## config.mk

```make
export PLATFORM = asap7
export DESIGN_NAME = apb_master
export DESIGN_NICKNAME = d
export VERILOG_FILES = /design/src/rtl/apb_defs.sv /design/src/rtl/apb_wait_timer.sv /design/src/rtl/apb_master.sv
export SDC_FILE = /design/constraint.sdc
export NUM_CORES = 1
export LEC_CHECK = 0
export BUFFER_PORTS_ARGS = -buffer_cell BUFx2_ASAP7_75t_R
export CORE_MARGIN = 1.2
export CORE_UTILIZATION = 40
export CORNER = WC
export CTS_CLUSTER_DIAMETER = 50
export DETAILED_ROUTE_END_ITERATION = 8
export PLACE_DENSITY_LB_ADDON = 0.12
export SYNTH_ARGS = -nofsm -noshare
export SYNTH_HDL_FRONTEND = slang
export SYNTH_SLANG_ARGS = --single-unit
```

## constraint.sdc

```tcl
# times in ps, capacitances in fF
create_clock -name pclk -period 992 [get_ports pclk]
set_input_delay 99.2 -clock pclk [delete_from_list [all_inputs] [get_ports pclk]]
set_output_delay 99.2 -clock pclk [all_outputs]
set_load 0.5 [all_outputs]
```

## src/rtl/apb_defs.sv

```systemverilog
// Shared APB definitions: FSM state encoding and default bus widths.
package apb_defs;

  localparam logic [1:0] IDLE   = 2'd0;
  localparam logic [1:0] SETUP  = 2'd1;
  localparam logic [1:0] ACCESS = 2'd2;
  localparam logic [1:0] RESP   = 2'd3;

  typedef enum logic [1:0] {
    ST_IDLE   = IDLE,
    ST_SETUP  = SETUP,
    ST_ACCESS = ACCESS,
    ST_RESP   = RESP
  } apb_state_e;

  localparam int APB_ADDR_W = 32;
  localparam int APB_DATA_W = 32;

  // True when a TO_W-bit counter can hold the timeout limit without wrapping.
  function automatic bit apb_to_w_ok(input int timeout, input int to_w);
    return (64'd1 << to_w) > 64'(timeout);
  endfunction

endpackage

```

## src/rtl/apb_wait_timer.sv

```systemverilog
// Saturating wait-state counter. o_expired flags the enabled increment that
// lands on LIMIT, so the owner can act on the same edge. LIMIT=0 never expires.
module apb_wait_timer #(
  parameter int TO_W  = 5,
  parameter int LIMIT = 16
) (
  input  logic i_clk,
  input  logic i_rst_n,
  input  logic i_clr,
  input  logic i_en,
  output logic o_expired
);

  localparam logic [TO_W:0] LIM = (TO_W+1)'(LIMIT);

  logic [TO_W-1:0] r_count;
  logic [TO_W:0]   w_next;
  logic            w_sat;

  assign w_next    = {1'b0, r_count} + {{TO_W{1'b0}}, 1'b1};
  assign w_sat     = (r_count == {TO_W{1'b1}});
  assign o_expired = (LIMIT != 0) && i_en && (w_next >= LIM);

  // Count enabled cycles, holding at all-ones rather than wrapping.
  always_ff @(posedge i_clk or negedge i_rst_n) begin
    if (!i_rst_n) begin
      r_count <= '0;
    end else if (i_clr) begin
      r_count <= '0;
    end else if (i_en && !w_sat) begin
      r_count <= w_next[TO_W-1:0];
    end
  end

endmodule

```

## src/rtl/apb_master.sv

```systemverilog
// Single-channel APB master: one request at a time in, one response out.
//
// state  | meaning
// IDLE   | bus idle, ready for a request
// SETUP  | psel=1, penable=0 for exactly one cycle
// ACCESS | psel=1, penable=1, waiting on pready or timeout
// RESP   | rsp_valid held until rsp_ready; may accept the next request
module apb_master
  import apb_defs::*;
#(
  parameter int ADDR_W  = APB_ADDR_W,
  parameter int DATA_W  = APB_DATA_W,
  parameter int TIMEOUT = 16,
  parameter int TO_W    = 5
) (
  input  logic              pclk,
  input  logic              preset,
  input  logic              req_valid,
  output logic              req_ready,
  input  logic [ADDR_W-1:0] req_addr,
  input  logic              req_write,
  input  logic [DATA_W-1:0] req_wdata,
  output logic              rsp_valid,
  input  logic              rsp_ready,
  output logic [DATA_W-1:0] rsp_rdata,
  output logic              rsp_timeout,
  output logic              psel,
  output logic              penable,
  output logic [ADDR_W-1:0] paddr,
  output logic              pwrite,
  output logic [DATA_W-1:0] pwdata,
  input  logic [DATA_W-1:0] prdata,
  input  logic              pready
);

  apb_state_e        r_state;
  logic              r_psel;
  logic              r_penable;
  logic [ADDR_W-1:0] r_paddr;
  logic              r_pwrite;
  logic [DATA_W-1:0] r_pwdata;
  logic              r_rsp_valid;
  logic [DATA_W-1:0] r_rsp_rdata;
  logic              r_rsp_timeout;

  logic w_req_ready;
  logic w_accept;
  logic w_tmr_en;
  logic w_expired;

  // Ready depends only on state and rsp_ready; held low while in reset.
  assign w_req_ready = preset &
                       ((r_state == ST_IDLE) | ((r_state == ST_RESP) & rsp_ready));
  assign w_accept    = req_valid & w_req_ready;
  assign w_tmr_en    = (r_state == ST_ACCESS) & ~pready;

  assign req_ready   = w_req_ready;
  assign psel        = r_psel;
  assign penable     = r_penable;
  assign paddr       = r_paddr;
  assign pwrite      = r_pwrite;
  assign pwdata      = r_pwdata;
  assign rsp_valid   = r_rsp_valid;
  assign rsp_rdata   = r_rsp_rdata;
  assign rsp_timeout = r_rsp_timeout;

  // Wait-state counter, cleared whenever a request moves us into SETUP.
  apb_wait_timer #(
    .TO_W  (TO_W),
    .LIMIT (TIMEOUT)
  ) u_wait_timer (
    .i_clk     (pclk),
    .i_rst_n   (preset),
    .i_clr     (w_accept),
    .i_en      (w_tmr_en),
    .o_expired (w_expired)
  );

  // Transfer sequencing with all bus and response outputs registered.
  always_ff @(posedge pclk or negedge preset) begin
    if (!preset) begin
      r_state       <= ST_IDLE;
      r_psel        <= 1'b0;
      r_penable     <= 1'b0;
      r_paddr       <= '0;
      r_pwrite      <= 1'b0;
      r_pwdata      <= '0;
      r_rsp_valid   <= 1'b0;
      r_rsp_rdata   <= '0;
      r_rsp_timeout <= 1'b0;
    end else begin
      case (r_state)
        ST_IDLE: begin
          if (w_accept) begin
            r_paddr  <= req_addr;
            r_pwrite <= req_write;
            r_pwdata <= req_wdata;
            r_psel   <= 1'b1;
            r_state  <= ST_SETUP;
          end
        end
        ST_SETUP: begin
          r_penable <= 1'b1;
          r_state   <= ST_ACCESS;
        end
        ST_ACCESS: begin
          // Completion takes priority over a timeout landing on the same edge.
          if (pready) begin
            r_psel        <= 1'b0;
            r_penable     <= 1'b0;
            r_rsp_valid   <= 1'b1;
            r_rsp_rdata   <= r_pwrite ? '0 : prdata;
            r_rsp_timeout <= 1'b0;
            r_state       <= ST_RESP;
          end else if (w_expired) begin
            r_psel        <= 1'b0;
            r_penable     <= 1'b0;
            r_rsp_valid   <= 1'b1;
            r_rsp_rdata   <= '0;
            r_rsp_timeout <= 1'b1;
            r_state       <= ST_RESP;
          end
        end
        ST_RESP: begin
          if (rsp_ready) begin
            r_rsp_valid   <= 1'b0;
            r_rsp_rdata   <= '0;
            r_rsp_timeout <= 1'b0;
            if (w_accept) begin
              r_paddr  <= req_addr;
              r_pwrite <= req_write;
              r_pwdata <= req_wdata;
              r_psel   <= 1'b1;
              r_state  <= ST_SETUP;
            end else begin
              r_state  <= ST_IDLE;
            end
          end
        end
        default: begin
          r_state   <= ST_IDLE;
          r_psel    <= 1'b0;
          r_penable <= 1'b0;
        end
      endcase
    end
  end

endmodule

```

## asap7_excerpts/config.mk

```make
# From asap7/config.mk (excerpt)
# The design's config.mk overrides what is set with ?=.
export DONT_USE_CELLS          = *x1p*_ASAP7* *xp*_ASAP7*
export DONT_USE_CELLS          += SDF* ICG*
export IO_PLACER_H             ?= M4
export IO_PLACER_V             ?= M5
export MIN_ROUTING_LAYER       ?= M2
export MIN_CLK_ROUTING_LAYER   ?= M4
export MAX_ROUTING_LAYER       ?= M7
```

## asap7_excerpts/tech.lef

```lef
# From asap7/lef/asap7_tech_1x_201209.lef (excerpt)
LAYER M2
  TYPE ROUTING ;
  DIRECTION HORIZONTAL ;
  WIDTH 0.018 ;
  PITCH 0.045 0.036 ;
END M2
LAYER M3
  TYPE ROUTING ;
  DIRECTION VERTICAL ;
  PITCH 0.036 ;
  WIDTH 0.018 ;
END M3
LAYER M4
  TYPE ROUTING ;
  DIRECTION HORIZONTAL ;
  PITCH 0.048 ;
  WIDTH 0.024 ;
END M4
LAYER M5
  TYPE ROUTING ;
  DIRECTION VERTICAL ;
  PITCH 0.048 ;
  WIDTH 0.024 ;
END M5
LAYER M6
  TYPE ROUTING ;
  DIRECTION HORIZONTAL ;
  PITCH 0.064 ;
  WIDTH 0.032 ;
END M6
LAYER M7
  TYPE ROUTING ;
  DIRECTION VERTICAL ;
  PITCH 0.064 ;
  WIDTH 0.032 ;
  TYPE ROUTING ;
  DIRECTION VERTICAL ;
END M7
# From asap7/lef/asap7sc7p5t_28_R_1x_220121a.lef (excerpt)
SITE asap7sc7p5t
  CLASS CORE ;
  SIZE 0.054 BY 0.270 ;
END asap7sc7p5t
```

## asap7_excerpts/setRC.tcl

```tcl
# From asap7/setRC.tcl (excerpt)
# Resistance in kohm and capacitance in fF, per um of wire. Final timing uses extracted values instead.
set_layer_rc -layer M2 -resistance 4.62311E-02 -capacitance 1.84542E-01
set_layer_rc -layer M3 -resistance 3.63251E-02 -capacitance 1.53955E-01
set_layer_rc -layer M4 -resistance 2.03083E-02 -capacitance 1.89434E-01
set_layer_rc -layer M5 -resistance 1.93005E-02 -capacitance 1.71593E-01
set_layer_rc -layer M6 -resistance 1.18619E-02 -capacitance 1.76146E-01
set_layer_rc -layer M7 -resistance 1.25311E-02 -capacitance 1.47030E-01
set_wire_rc -signal -resistance 3.23151E-02 -capacitance 1.73323E-01
set_wire_rc -clock -resistance 5.13971E-02 -capacitance 1.44549E-01
```

## asap7_excerpts/cells.lib

```liberty
/* An excerpt, not the whole library; the values are those that the flow read. Cells: for some kinds
   of gate, the type with the most total area after synthesis of the first run. It also covers part
   of the worst setup path after synthesis of the first run. Some of that path's arcs have their
   delay table, with only the index points near the path's slews and loads. All files have the units
   and conditions of the first. Other cells, attributes and tables are omitted. */
/* asap7/lib/NLDM/asap7sc7p5t_AO_RVT_SS_nldm_211120.lib.gz */
library (asap7sc7p5t_AO_RVT_SS_nldm_211120) {
  delay_model : table_lookup;
  capacitive_load_unit (1,ff);
  leakage_power_unit : "1pW";
  time_unit : "1ps";
  voltage_unit : "1V";
  input_threshold_pct_fall : 50;
  input_threshold_pct_rise : 50;
  nom_temperature : 100;
  nom_voltage : 0.63;
  output_threshold_pct_fall : 50;
  output_threshold_pct_rise : 50;
  slew_lower_threshold_pct_fall : 10;
  slew_lower_threshold_pct_rise : 10;
  slew_upper_threshold_pct_fall : 90;
  slew_upper_threshold_pct_rise : 90;
  operating_conditions (PVT_0P63V_100C) {
    process : 1;
    temperature : 100;
    voltage : 0.63;
  }
  cell (AO211x2_ASAP7_75t_R) {
    area : 0.23328;
    leakage_power () {
      value : 2513.79;
    }
    pin (Y) {
      direction : output;
      function : "(A1 * A2) + (B) + (C)";
    }
    pin (A1) {
      direction : input;
      capacitance : 0.843544;
    }
    pin (A2) {
      direction : input;
      capacitance : 0.793978;
    }
    pin (B) {
      direction : input;
      capacitance : 0.768002;
    }
    pin (C) {
      direction : input;
      capacitance : 0.807729;
    }
  }
}
/* asap7/lib/NLDM/asap7sc7p5t_INVBUF_RVT_SS_nldm_220122.lib.gz */
library (asap7sc7p5t_INVBUF_RVT_SS_nldm_211120) {
  lu_table_template (delay_template_7x7_x1) {
    variable_1 : input_net_transition;
    variable_2 : total_output_net_capacitance;
  }
  cell (BUFx6f_ASAP7_75t_R) {
    area : 0.1458;
    pin (Y) {
      direction : output;
      function : "A";
      timing () {
        related_pin : "A";
        timing_sense : positive_unate;
        timing_type : combinational;
        cell_rise (delay_template_7x7_x1) {
          index_1 ("40, 80, 160");
          index_2 ("5.76, 11.52");
          values ( \
            "36.4116, 43.1712", \
            "45.89, 52.7456", \
            "59.2984, 66.3618" \
          );
        }
      }
    }
    pin (A) {
      direction : input;
      capacitance : 1.11924;
    }
  }
  cell (INVx1_ASAP7_75t_R) {
    area : 0.04374;
    leakage_power () {
      value : 707.158;
    }
    pin (Y) {
      direction : output;
      function : "!A";
    }
    pin (A) {
      direction : input;
      capacitance : 0.578766;
    }
  }
}
/* asap7/lib/NLDM/asap7sc7p5t_OA_RVT_SS_nldm_211120.lib.gz */
library (asap7sc7p5t_OA_RVT_SS_nldm_211120) {
  cell (OA21x2_ASAP7_75t_R) {
    area : 0.10206;
    leakage_power () {
      value : 2495.68;
    }
    pin (Y) {
      direction : output;
      function : "(A1 * B) + (A2 * B)";
    }
    pin (A1) {
      direction : input;
      capacitance : 0.513005;
    }
    pin (A2) {
      direction : input;
      capacitance : 0.542924;
    }
    pin (B) {
      direction : input;
      capacitance : 0.531608;
    }
  }
}
/* asap7/lib/NLDM/asap7sc7p5t_SEQ_RVT_SS_nldm_220123.lib */
library (asap7sc7p5t_SEQ_RVT_SS_nldm_220123) {
  cell (DFFASRHQNx1_ASAP7_75t_R) {
    area : 0.37908;
    leakage_power () {
      value : 4004.39;
    }
    pin (QN) {
      direction : output;
      function : "IQN";
    }
    pin (CLK) {
      direction : input;
      capacitance : 0.433982;
    }
    pin (D) {
      direction : input;
      capacitance : 0.527811;
    }
    pin (RESETN) {
      direction : input;
      capacitance : 0.704025;
    }
    pin (SETN) {
      direction : input;
      capacitance : 1.02641;
    }
    ff (IQN,IQNN) {
      clear : "!SETN";
      clocked_on : "CLK";
      next_state : "!D";
      preset : "!RESETN";
    }
  }
}
/* asap7/lib/NLDM/asap7sc7p5t_SIMPLE_RVT_SS_nldm_211120.lib.gz */
library (asap7sc7p5t_SIMPLE_RVT_SS_nldm_211120) {
  lu_table_template (delay_template_7x7_x1) {
    variable_1 : input_net_transition;
    variable_2 : total_output_net_capacitance;
  }
  cell (AND5x2_ASAP7_75t_R) {
    area : 0.2916;
    pin (Y) {
      direction : output;
      function : "(A * B * C * D * E)";
      timing () {
        related_pin : "E";
        timing_sense : positive_unate;
        timing_type : combinational;
        cell_fall (delay_template_7x7_x1) {
          index_1 ("40, 80");
          index_2 ("5.76, 11.52");
          values ( \
            "66.7315, 81.8753", \
            "80.6855, 95.8884" \
          );
        }
      }
    }
    pin (A) {
      direction : input;
      capacitance : 0.930814;
    }
    pin (B) {
      direction : input;
      capacitance : 0.885103;
    }
    pin (C) {
      direction : input;
      capacitance : 0.912315;
    }
    pin (D) {
      direction : input;
      capacitance : 0.881985;
    }
    pin (E) {
      direction : input;
      capacitance : 0.86807;
    }
  }
  cell (NOR2x2_ASAP7_75t_R) {
    area : 0.1458;
    pin (Y) {
      direction : output;
      function : "(!A * !B)";
      timing () {
        related_pin : "B";
        timing_sense : negative_unate;
        timing_type : combinational;
        cell_rise (delay_template_7x7_x1) {
          index_1 ("40, 80");
          index_2 ("2.88, 5.76, 11.52");
          values ( \
            "27.0768, 37.1449, 55.6709", \
            "34.1829, 47.7069, 68.4338" \
          );
        }
      }
    }
    pin (A) {
      direction : input;
      capacitance : 1.81013;
    }
    pin (B) {
      direction : input;
      capacitance : 1.92722;
    }
  }
  cell (OR4x1_ASAP7_75t_R) {
    area : 0.10206;
    pin (Y) {
      direction : output;
      function : "(A) + (B) + (C) + (D)";
      timing () {
        related_pin : "C";
        timing_sense : positive_unate;
        timing_type : combinational;
        cell_fall (delay_template_7x7_x1) {
          index_1 ("40, 80");
          index_2 ("1.44, 2.88, 5.76");
          values ( \
            "68.4598, 78.5703, 95.2756", \
            "74.97, 85.1382, 101.969" \
          );
        }
      }
    }
    pin (A) {
      direction : input;
      capacitance : 0.553988;
    }
    pin (B) {
      direction : input;
      capacitance : 0.50988;
    }
    pin (C) {
      direction : input;
      capacitance : 0.505853;
    }
    pin (D) {
      direction : input;
      capacitance : 0.524946;
    }
  }
}
```

The excerpt's cells in the synthesized netlist of the first run
{ "synth_cells_by_type": {"columns": ["cell_type", "n", "area_um2"], "rows": [
  ["DFFASRHQNx1", 108, 40.941],
  ["AO211x2", 65, 15.163],
  ["OA21x2", 99, 10.104],
  ["INVx1", 107, 4.680],
  ["BUFx6f", 6, 0.875],
  ["AND5x2", 1, 0.292],
  ["OR4x1", 2, 0.204],
  ["NOR2x2", 1, 0.146],
  ["types not in the excerpt (16)", 136, 11.810],
  ["total", 525, 84.214]
]} }

Cell delays on the worst setup path before layout of the first run
No wires, ideal clock.
{ "synth_launch": {"kind": "register to register", "launch_clock_arrival_ps": 0.0} }
{ "synth_arcs": {"columns": ["cell_type", "pins", "edge_in_out", "input_slew_ps", "load_fF", "arc_delay_ps", "out_arrival_ps"], "rows": [
  ["DFFASRHQNx1", "CLK->QN", "rise->fall", 0.0, 3.38, 105.6, 105.6],
  ["OR4x1", "C->Y", "fall->fall", 64.8, 3.30, 85.1, 190.7],
  ["AND5x2", "E->Y", "fall->fall", 48.8, 8.34, 76.6, 267.3],
  ["NOR2x2", "B->Y", "fall->rise", 50.1, 4.99, 36.9, 304.2],
  ["BUFx6f", "A->Y", "rise->rise", 49.9, 5.79, 38.8, 343.0],
  ["OA21x2", "A2->Y", "rise->rise", 21.0, 0.53, 31.1, 374.1]
]} }
{ "synth_capture": {"arrival_ps": 374.1, "t_required_ps": 958.0, "path_slack_ps": 583.9} }

==> results.py, run 1 <==
metrics = {
    "sta": {
        "final.setup.tns_ps": 0,
        "finClkSkew_ps": 6.73,
        "hold_viol_final": 0,
        "min_period_ps": 607,
        "slew_headroom": 0.222,
        "slew_violations": 0,
        "finalCritPeriodShare": 0.612,
        "rsz0062_at_grt": "no",
        "setup_violations": 0,
        "worst_slack_ps": 385,
        "clock.fmax_mhz": 1650,
        "worst_pin_slew_ps": 249,
    },
    "clocking": {
        "ctsResizeCount": 0,
        "root_buffer": "BUFx4",
        "cts_tree": "built",
        "clock_latency_ps": 96,
        "post-cts-setup-buffer-count": 0,
        "numCtsBuffers": 9,
        "cts-htree-levels": 3,
        "cts.sinks": 108,
        "cts_hold_buf": 0,
        "cts.clk_slew.worst_paths_ps": 45,
        "cts_buffer_depth": 2,
    },
    "power": {
        "p_per_area_mw_per_mm2": 4860,
        "vdd_drop_max_uv": 1980,
        "leakage_nw": 959,
    },
    "placed_design": {
        "gp_congestion": 0.544,
        "place_ws_ps": 430,
        "postPlaceCellArea_um2": 104,
        "port_buffers": 203,
        "dp_hpwl_um": 1360,
        "dp.cells": 905,
    },
    "setup_path": {
        "critPathRequiredTime_ps": 893,
        "path_buf_inv": 2,
        "worstSetupEndpointType": "output pin",
        "worstPathArrival_ps": 508,
        "path_cells": "OR3x1, BUFx5, AND2x2, NOR2x1, BUFx2",
        "cp_slowest_stage_delay_ps": 142,
        "start_kind": "flop",
        "cp_top_family": "simple AND/OR/NAND/NOR gates",
        "crit_type": "flop to output pin",
        "worstPathMaxFanout": 68,
        "slowest_stage": "DFFASRHQNx1",
    },
    "layout": {
        "mostFrequentLayoutCells": "205 x BUFx2, 108 x DFFASRHQNx1, 108 x TIEHIx1",
        "stdcell_count": 920,
        "final_area_um2": 106,
        "final_common_cell": "BUFx2",
        "final_nets": 912,
        "nFillCells": 1071,
        "num_antenna_cells": 0,
        "drive_above_1_share": 0.527,
        "syn_to_final_growth_pct": 25.5,
    },
    "floorplan": {
        "rows": 53,
        "dieArea_um2": 286,
        "die_y_um": 16.9,
        "die_w_um": 16.9,
        "start_util": 0.408,
        "fp.coreArea_um2": 206,
        "ios": 204,
    },
    "drt": {
        "drt_iter0_drc": 106,
        "drc_errors": 0,
        "post_drt_wl_per_cell_um": 2.10,
        "vias": 5997,
        "routed_wl_um": 1930,
        "first_pass_iters": 4,
        "vias_per_cell": 6.52,
        "drtAntennaViolNets": 0,
    },
    "yosys": {
        "synth_cells": 525,
        "synth_seq_cells": 108,
        "syn_area_per_cell_um2": 0.160,
        "yosysSeqAreaShare": 0.486,
        "yosysUniqueCellTypes": 24,
        "yosysWarnings": 1,
        "synth_area_um2": 84.2,
    },
    "global_route": {
        "grt_busiest_layer": "M2",
        "grt_usage": 0.0821,
        "grt_use_m3": 0.154,
        "grt_pass1_wl_um": 3000,
        "globalRoutem2Util": 0.182,
        "grt_max_degree": 69,
        "m4_usage": 0.0391,
        "grt_pass1_vias": 5848,
        "grt_overflow": 0,
    },
    "run": {
        "maxCapViolCount": 0,
    },
    "outcome": {
        "outcome": "finished, final reports clean",
    },
    "worst_hold_path": {
        "min_path_type": "primary input to async pin",
    },
}
[routing by layer]
layer  routed length (um)  part of all wire
M2                    748              0.39
M3                    862              0.45
M4                    213              0.11
M5                    105             0.054
M6                      0                 0
M7                      0                 0
[registers in the layout, summed over array words and instances, names as in the netlist]
signal                count
paddr                    32
penable                   1
psel                      1
pwdata                   32
pwrite                    1
r_state                   2
rsp_rdata                32
rsp_timeout               1
rsp_valid                 1
u_wait_timer.r_count      5
[final cells by class]
cell class,count,area [um^2],share of cell area
clock inverters,2,0.160,0.00152
inverters,107,4.68,0.0443
well taps,106,3.09,0.0293
repair buffers,210,15.5,0.147
tie cells,108,4.72,0.0447
clock buffers,13,1.71,0.0161
flip-flops and latches,108,40.9,0.387
multi-input cells,266,34.9,0.330
[kinds of logic (layout without fill, tap and decap cells)]
kind of cell           after synthesis  count (layout)  share of synthesized area
AO/OA/AOI/OAI                      179             179                      0.320
buffers and inverters              150             332                     0.0995
flip-flops                         108             108                      0.486
other                                1             108                   0.000519
AND/OR/NAND/NOR                     87              87                     0.0942
[worst paths after layout]
check / start / endpoint / slack [ps] / cells after the start
max: r_state[1]$_DFFE_PN0P_ / req_ready / 385 / 5
min: preset / rsp_rdata[22]$_DFFE_PN0P_ / 6 / 1
max reg2reg: u_wait_timer.r_count[2]$_DFFE_PN0P_ / rsp_rdata[0]$_DFFE_PN0P_ / 416 / 4
min reg2reg: rsp_valid$_DFFE_PN0P_ / rsp_valid$_DFFE_PN0P_ / 86 / 1
max in group asynchronous: preset / pwdata[13]$_DFFE_PN0P_ / 787 / 2
min in group pclk: rsp_ready / r_state[0]$_DFFE_PN0P_ / 40 / 3
[power breakdown]
part | switching, mW | total (mW) | internal, mW
clock | 0.0318 | 0.0580 | 0.0262
combinational | 0.118 | 0.257 | 0.139
sequential | 0.0191 | 0.199 | 0.179
[through the flow]
step,hold slack [ps],power [mW],util
global route,0.000361,0.536,0.512
finish,6.28,0.514,0.512
floorplan,71.0,0.388,-
detailed placement,86.3,0.460,0.503
CTS,6.90,0.518,0.512
global placement,85.6,0.457,0.503
[synthesized netlist by cell type]
cell,n,area [um^2]
DFFASRHQNx1,108,40.9
INVx1,107,4.68
OA21x2,99,10.1
AO211x2,65,15.2
OR3x1,35,3.06
AND2x2,34,2.97
BUFx2,28,2.04
BUFx3,9,0.787
BUFx6f,6,0.875
AO21x1,5,0.437
NAND2x1,5,0.437
AND3x1,4,0.350
OAI21x1,4,0.467
NOR2x1,3,0.262
AOI21x1,2,0.233
OA211x2,2,0.233
OR4x1,2,0.204
AND5x2,1,0.292
AO22x1,1,0.131
NOR2x2,1,0.146
OAI22x1,1,0.146
OR2x2,1,0.0875
OR5x1,1,0.117
TIEHIx1,1,0.0437
No activity file was read; power rests on OpenSTA's default activity.
==> run 2, diff against run 1 <==
- clock period: 992 -> 555 ps (I/O delays scaled with it)
==> run 2 against run 1 <==
Utilization grew 2.4 points. Total power grew 77%. Largest cell class unchanged. Highest routed layer unchanged. Sequential power grew 78%. Hold slack is essentially flat. Clock power grew 54%. Critical path depth shrank 1. Final area grew 4.7%. Die area is the same. Register-to-register slack lost 320 ps.
==> results.py, run 2 (same netlist as run 1, synthesis figures left out) <==
metrics = {
    "outcome": {
        "outcome": "finished, final reports clean",
    },
    "global_route": {
        "m4_usage": 0.0303,
        "grt_busiest_layer": "M2",
        "globalRoutem2Util": 0.187,
        "grt_usage": 0.0830,
        "grt_use_m3": 0.161,
        "grt_pass1_wl_um": 3070,
        "grt_max_degree": 66,
        "grt_overflow": 0,
        "grt_pass1_vias": 6053,
    },
    "placed_design": {
        "place_ws_ps": 100,
        "port_buffers": 203,
        "postPlaceCellArea_um2": 104,
        "gp_congestion": 0.557,
        "dp_hpwl_um": 1380,
    },
    "sta": {
        "slew_violations": 0,
        "worst_pin_slew_ps": 248,
        "setup_violations": 0,
        "worst_slack_ps": 81.6,
        "min_period_ps": 473,
        "final.setup.tns_ps": 0,
        "clock.fmax_mhz": 2110,
        "slew_headroom": 0.227,
        "finClkSkew_ps": 7.71,
        "finalCritPeriodShare": 0.853,
        "hold_viol_final": 0,
        "rsz0062_at_grt": "no",
    },
    "drt": {
        "wl_m3_um": 899,
        "post_drt_wl_per_cell_um": 1.98,
        "drtAntennaViolNets": 0,
        "vias": 6318,
        "routed_wl_um": 1970,
        "wirelength_m2_um": 773,
        "vias_per_cell": 6.37,
        "drt_iter0_drc": 118,
        "first_pass_iters": 3,
        "drc_errors": 0,
        "wl_m4_um": 195,
    },
    "clocking": {
        "root_buffer": "BUFx4",
        "post-cts-setup-buffer-count": 0,
        "cts-htree-levels": 3,
        "clock_latency_ps": 98,
        "numCtsBuffers": 9,
        "cts_tree": "built",
        "cts.clk_slew.worst_paths_ps": 44,
        "cts_buffer_depth": 2,
        "cts.sinks": 108,
    },
    "layout": {
        "num_antenna_cells": 0,
        "mostFrequentLayoutCells": "274 x BUFx2, 108 x DFFASRHQNx1, 108 x TIEHIx1",
        "final_common_cell": "BUFx2",
        "multi_input_area_um2": 34.9,
        "syn_to_final_growth_pct": 31.4,
        "nFillCells": 1060,
        "seq_area_um2": 40.9,
        "final_nets": 984,
        "final_area_um2": 111,
        "drive_above_1_share": 0.565,
    },
    "run": {
        "maxCapViolCount": 0,
    },
    "power": {
        "vdd_drop_max_uv": 2510,
        "comb_power_share": 0.512,
        "total_power_mw": 0.911,
        "switching_share": 0.334,
        "leakage_nw": 1020,
        "p_switching_mw": 0.304,
        "p_int_mw": 0.606,
        "power.share.clock": 0.098,
        "p_per_area_mw_per_mm2": 8230,
        "p_seq_frac": 0.390,
    },
    "setup_path": {
        "critPathRequiredTime_ps": 500,
        "worstPathMaxFanout": 10,
        "worstSetupEndpointType": "output pin",
        "start_kind": "flop",
        "crit_type": "flop to output pin",
        "worstPathArrival_ps": 418,
    },
    "floorplan": {
        "ios": 204,
        "dieArea_um2": 286,
        "rows": 53,
        "start_util": 0.408,
        "die_w_um": 16.9,
        "fp.coreArea_um2": 206,
        "die_y_um": 16.9,
    },
    "worst_hold_path": {
        "min_path_type": "primary input to flop",
    },
}
run 2: cell type report:
class                   count  area share
clock inverters             4     0.00277
clock buffers              11      0.0105
tie cells                 108      0.0427
well taps                 106      0.0279
multi-input cells         266       0.315
flip-flops and latches    108       0.370
inverters                 107      0.0423
repair buffers            282       0.189
run 2: critical path: stages, from the launching register on:
cell and delay, ps:
DFFASRHQNx1 142, OR3x1 86, AND2x2 48, NOR2x1 17
BUFx2 28
run 2: power groups by stage:
| stage | logic, mW | registers [mW] | clock network [mW] |
|---|---|---|---|
| finish | 0.467 | 0.355 | 0.0893 |
| global route | 0.496 | 0.360 | 0.0955 |
| CTS | 0.472 | 0.356 | 0.0909 |
| detailed placement | 0.463 | 0.361 | 0 |
| global placement | 0.459 | 0.361 | 0 |
| floorplan | 0.338 | 0.355 | 0 |
run 2: repair_timing:
item                                   CTS  global route
endpoints found under the hold margin   72             3
resized for setup                        0             0
hold buffers                            64             3
run 2: stage by stage:
stage / hold slack [ps] / util / cells
finish: 6.28 / 0.536 / 992
global route: 0.146 / 0.536 / 992
CTS: 0.0690 / 0.535 / 989
detailed placement: 59.8 / 0.505 / 910
global placement: 60.0 / 0.505 / 910
floorplan: 27.3 / - / 632
run 2: path summary, 6_finish.rpt:
check,startpoint,end,slack (ps),depth (start not counted)
setup / recovery,r_state[1]$_DFFE_PN0P_,req_ready,82,4
max in group asynchronous,preset,pwdata[22]$_DFFE_PN0P_,432,3
hold / removal,req_wdata[31],pwdata[31]$_DFFE_PN0P_,6,3
min in group asynchronous,preset,rsp_rdata[22]$_DFFE_PN0P_,12,3
setup reg to reg,u_wait_timer.r_count[2]$_DFFE_PN0P_,rsp_rdata[30]$_DFFE_PN0P_,93,4
hold reg to reg,rsp_valid$_DFFE_PN0P_,rsp_valid$_DFFE_PN0P_,89,1
run 2: routing by layer:
metal,vias to the layer above,share of wire
M5,0,0.051
M1,2329,-
M4,115,0.099
M7,-,0
M2,3440,0.39
M3,434,0.46
M6,0,0
==> run 3, diff against run 2 <==
- BUFFER_PORTS_ARGS: -buffer_cell BUFx2_ASAP7_75t_R -> unset
- DONT_BUFFER_PORTS: unset -> 1
==> run 3 against run 2 <==
Sequential power is essentially flat. Register-to-register slack lost 29 ps. Sequential share of layout area grew 3.4 points. Die area is the same. Global-route usage shrank 0.40 points. First-iteration DRC count shrank 12%. Non-clock buffer count shrank 133. Via count shrank 11%. Flip-flop and latch count is the same. Total power shrank 8.4%. Critical path depth is the same. Cell count shrank 13%. Critical path type unchanged. Largest cell class unchanged. Largest power group unchanged.
==> results.py, run 3 (same netlist as run 1, synthesis figures left out) <==
metrics = {
    "power": {
        "p_per_area_mw_per_mm2": 8240,
        "leakage_nw": 928,
        "p_switching_mw": 0.284,
        "p_seq_frac": 0.425,
        "switching_share": 0.341,
        "vdd_drop_max_uv": 2300,
        "p_int_mw": 0.549,
        "power.share.clock": 0.115,
        "total_power_mw": 0.834,
        "comb_power_share": 0.460,
    },
    "sta": {
        "finClkSkew_ps": 7.37,
        "rsz0062_at_grt": "no",
        "final.setup.tns_ps": 0,
        "slew_violations": 0,
        "clock.fmax_mhz": 1990,
        "hold_viol_final": 0,
        "min_period_ps": 503,
        "setup_violations": 0,
        "slew_headroom": 0.178,
        "finalCritPeriodShare": 0.906,
        "worst_pin_slew_ps": 263,
    },
    "setup_path": {
        "worstSetupEndpointType": "output pin",
        "crit_type": "flop to output pin",
        "start_kind": "flop",
        "worstPathMaxFanout": 10,
        "slowest_stage": "DFFASRHQNx1",
        "critPathRequiredTime_ps": 500,
        "path_buf_inv": 1,
        "cp_top_family": "flip-flops",
        "cp_slowest_stage_delay_ps": 140,
        "worstPathArrival_ps": 447,
        "path_cells": "NAND2x1, BUFx2, AND2x2, NOR2x1",
    },
    "drt": {
        "post_drt_wl_per_cell_um": 2.19,
        "vias_per_cell": 6.58,
        "drc_errors": 0,
        "wirelength_m2_um": 674,
        "wl_m4_um": 247,
        "vias": 5651,
        "first_pass_iters": 4,
        "drtAntennaViolNets": 0,
        "drt_iter0_drc": 104,
        "routed_wl_um": 1880,
        "wl_m3_um": 855,
    },
    "layout": {
        "mostFrequentLayoutCells": "143 x BUFx2, 108 x DFFASRHQNx1, 108 x TIEHIx1",
        "final_common_cell": "BUFx2",
        "nFillCells": 1015,
        "num_antenna_cells": 0,
        "drive_above_1_share": 0.489,
        "fin_util": 0.491,
        "final_nets": 851,
        "syn_to_final_growth_pct": 20.2,
    },
    "clocking": {
        "cts_hold_buf": 124,
        "cts-htree-levels": 3,
        "post-cts-setup-buffer-count": 0,
        "clock_latency_ps": 96,
        "cts_buffer_depth": 2,
        "cts.sinks": 108,
        "cts_tree": "built",
        "root_buffer": "BUFx4",
        "numCtsBuffers": 9,
        "cts.clk_slew.worst_paths_ps": 43,
    },
    "placed_design": {
        "dp_hpwl_um": 1300,
        "port_buffers": 0,
        "gp_congestion": 0.561,
    },
    "floorplan": {
        "start_util": 0.408,
        "dieArea_um2": 286,
        "fp.coreArea_um2": 206,
        "die_y_um": 16.9,
        "ios": 204,
        "rows": 53,
        "die_w_um": 16.9,
    },
    "global_route": {
        "grt_usage": 0.0790,
        "grt_overflow": 0,
        "grt_pass1_vias": 5411,
        "grt_pass1_wl_um": 2870,
        "grt_max_degree": 109,
    },
    "worst_hold_path": {
        "min_path_type": "primary input to flop",
    },
    "outcome": {
        "outcome": "finished, final reports clean",
    },
    "run": {
        "maxCapViolCount": 0,
    },
}
run 3: changes by cell type in the layout (fill, tap and decap cells not counted):
| cell | change |
|---|---|
| BUFx2 | -131 |
| BUFx5 | -4 |
| BUFx6f | +3 |
| INVx3 | -1 |
| BUFx3 | -2 |
| BUFx10 | +2 |
run 3: worst paths after layout:
path / startpoint / endpoint / slack [ps] / cells after the start
setup / recovery: r_state[1]$_DFFE_PN0P_ / req_ready / 52 / 4
hold / removal: req_addr[31] / paddr[31]$_DFFE_PN0P_ / 8 / 3
setup reg to reg: r_state[1]$_DFFE_PN0P_ / rsp_rdata[13]$_DFFE_PN0P_ / 63 / 5
hold reg to reg: rsp_valid$_DFFE_PN0P_ / rsp_valid$_DFFE_PN0P_ / 85 / 1
max in group asynchronous: preset / pwdata[24]$_DFFE_PN0P_ / 435 / 3
min in group asynchronous: preset / rsp_rdata[23]$_DFFE_PN0P_ / 21 / 3
run 3: worst register-to-register path, stage by stage (launching register included):
cell and delay, ps:
DFFASRHQNx1 140, INVx1 44, AND5x2 103, BUFx2 96, OR3x1 50, OA21x2 32
run 3: layout make-up:
class / count / area (um^2) / share of cell area
Inverter: 107 / 4.68 / 0.0462
Clock inverter: 3 / 0.233 / 0.00230
Tie cell: 108 / 4.72 / 0.0467
Sequential cell: 108 / 40.9 / 0.404
Timing Repair Buffer: 149 / 11.3 / 0.111
Tap cell: 106 / 3.09 / 0.0305
Multi-Input combinational cell: 266 / 34.9 / 0.344
Clock buffer: 12 / 1.40 / 0.0138
run 3: per-stage QoR:
stage          worst slack (ps)  std cells  area [um^2]  hold WS, ps
2_1_floorplan               147        632         88.9         27.3
3_3_place_gp               73.6        711         89.8         30.7
3_5_place_dp               68.2        711         89.8         30.6
4_1_cts                    45.3        850          101        0.284
5_1_grt                    27.7        859          101       0.0874
6_report                   52.4        859          101         7.95
run 3: power groups by stage:
stage          registers (mW)  clock network, mW  logic [mW]
2_1_floorplan           0.355                  0       0.338
5_1_grt                 0.360              0.104       0.408
3_3_place_gp            0.360                  0       0.362
6_report                0.354             0.0957       0.384
3_5_place_dp            0.361                  0       0.366
4_1_cts                 0.355             0.0985       0.388
run 3: metal layers:
layer | vias up | share of wire | track usage
M5 | 0 | 0.056 | 0.0297
M3 | 398 | 0.45 | 0.152
M1 | 2063 | - | -
M7 | - | 0 | 0
M2 | 3075 | 0.36 | 0.169
M4 | 115 | 0.13 | 0.0389
M6 | 0 | 0 | 0
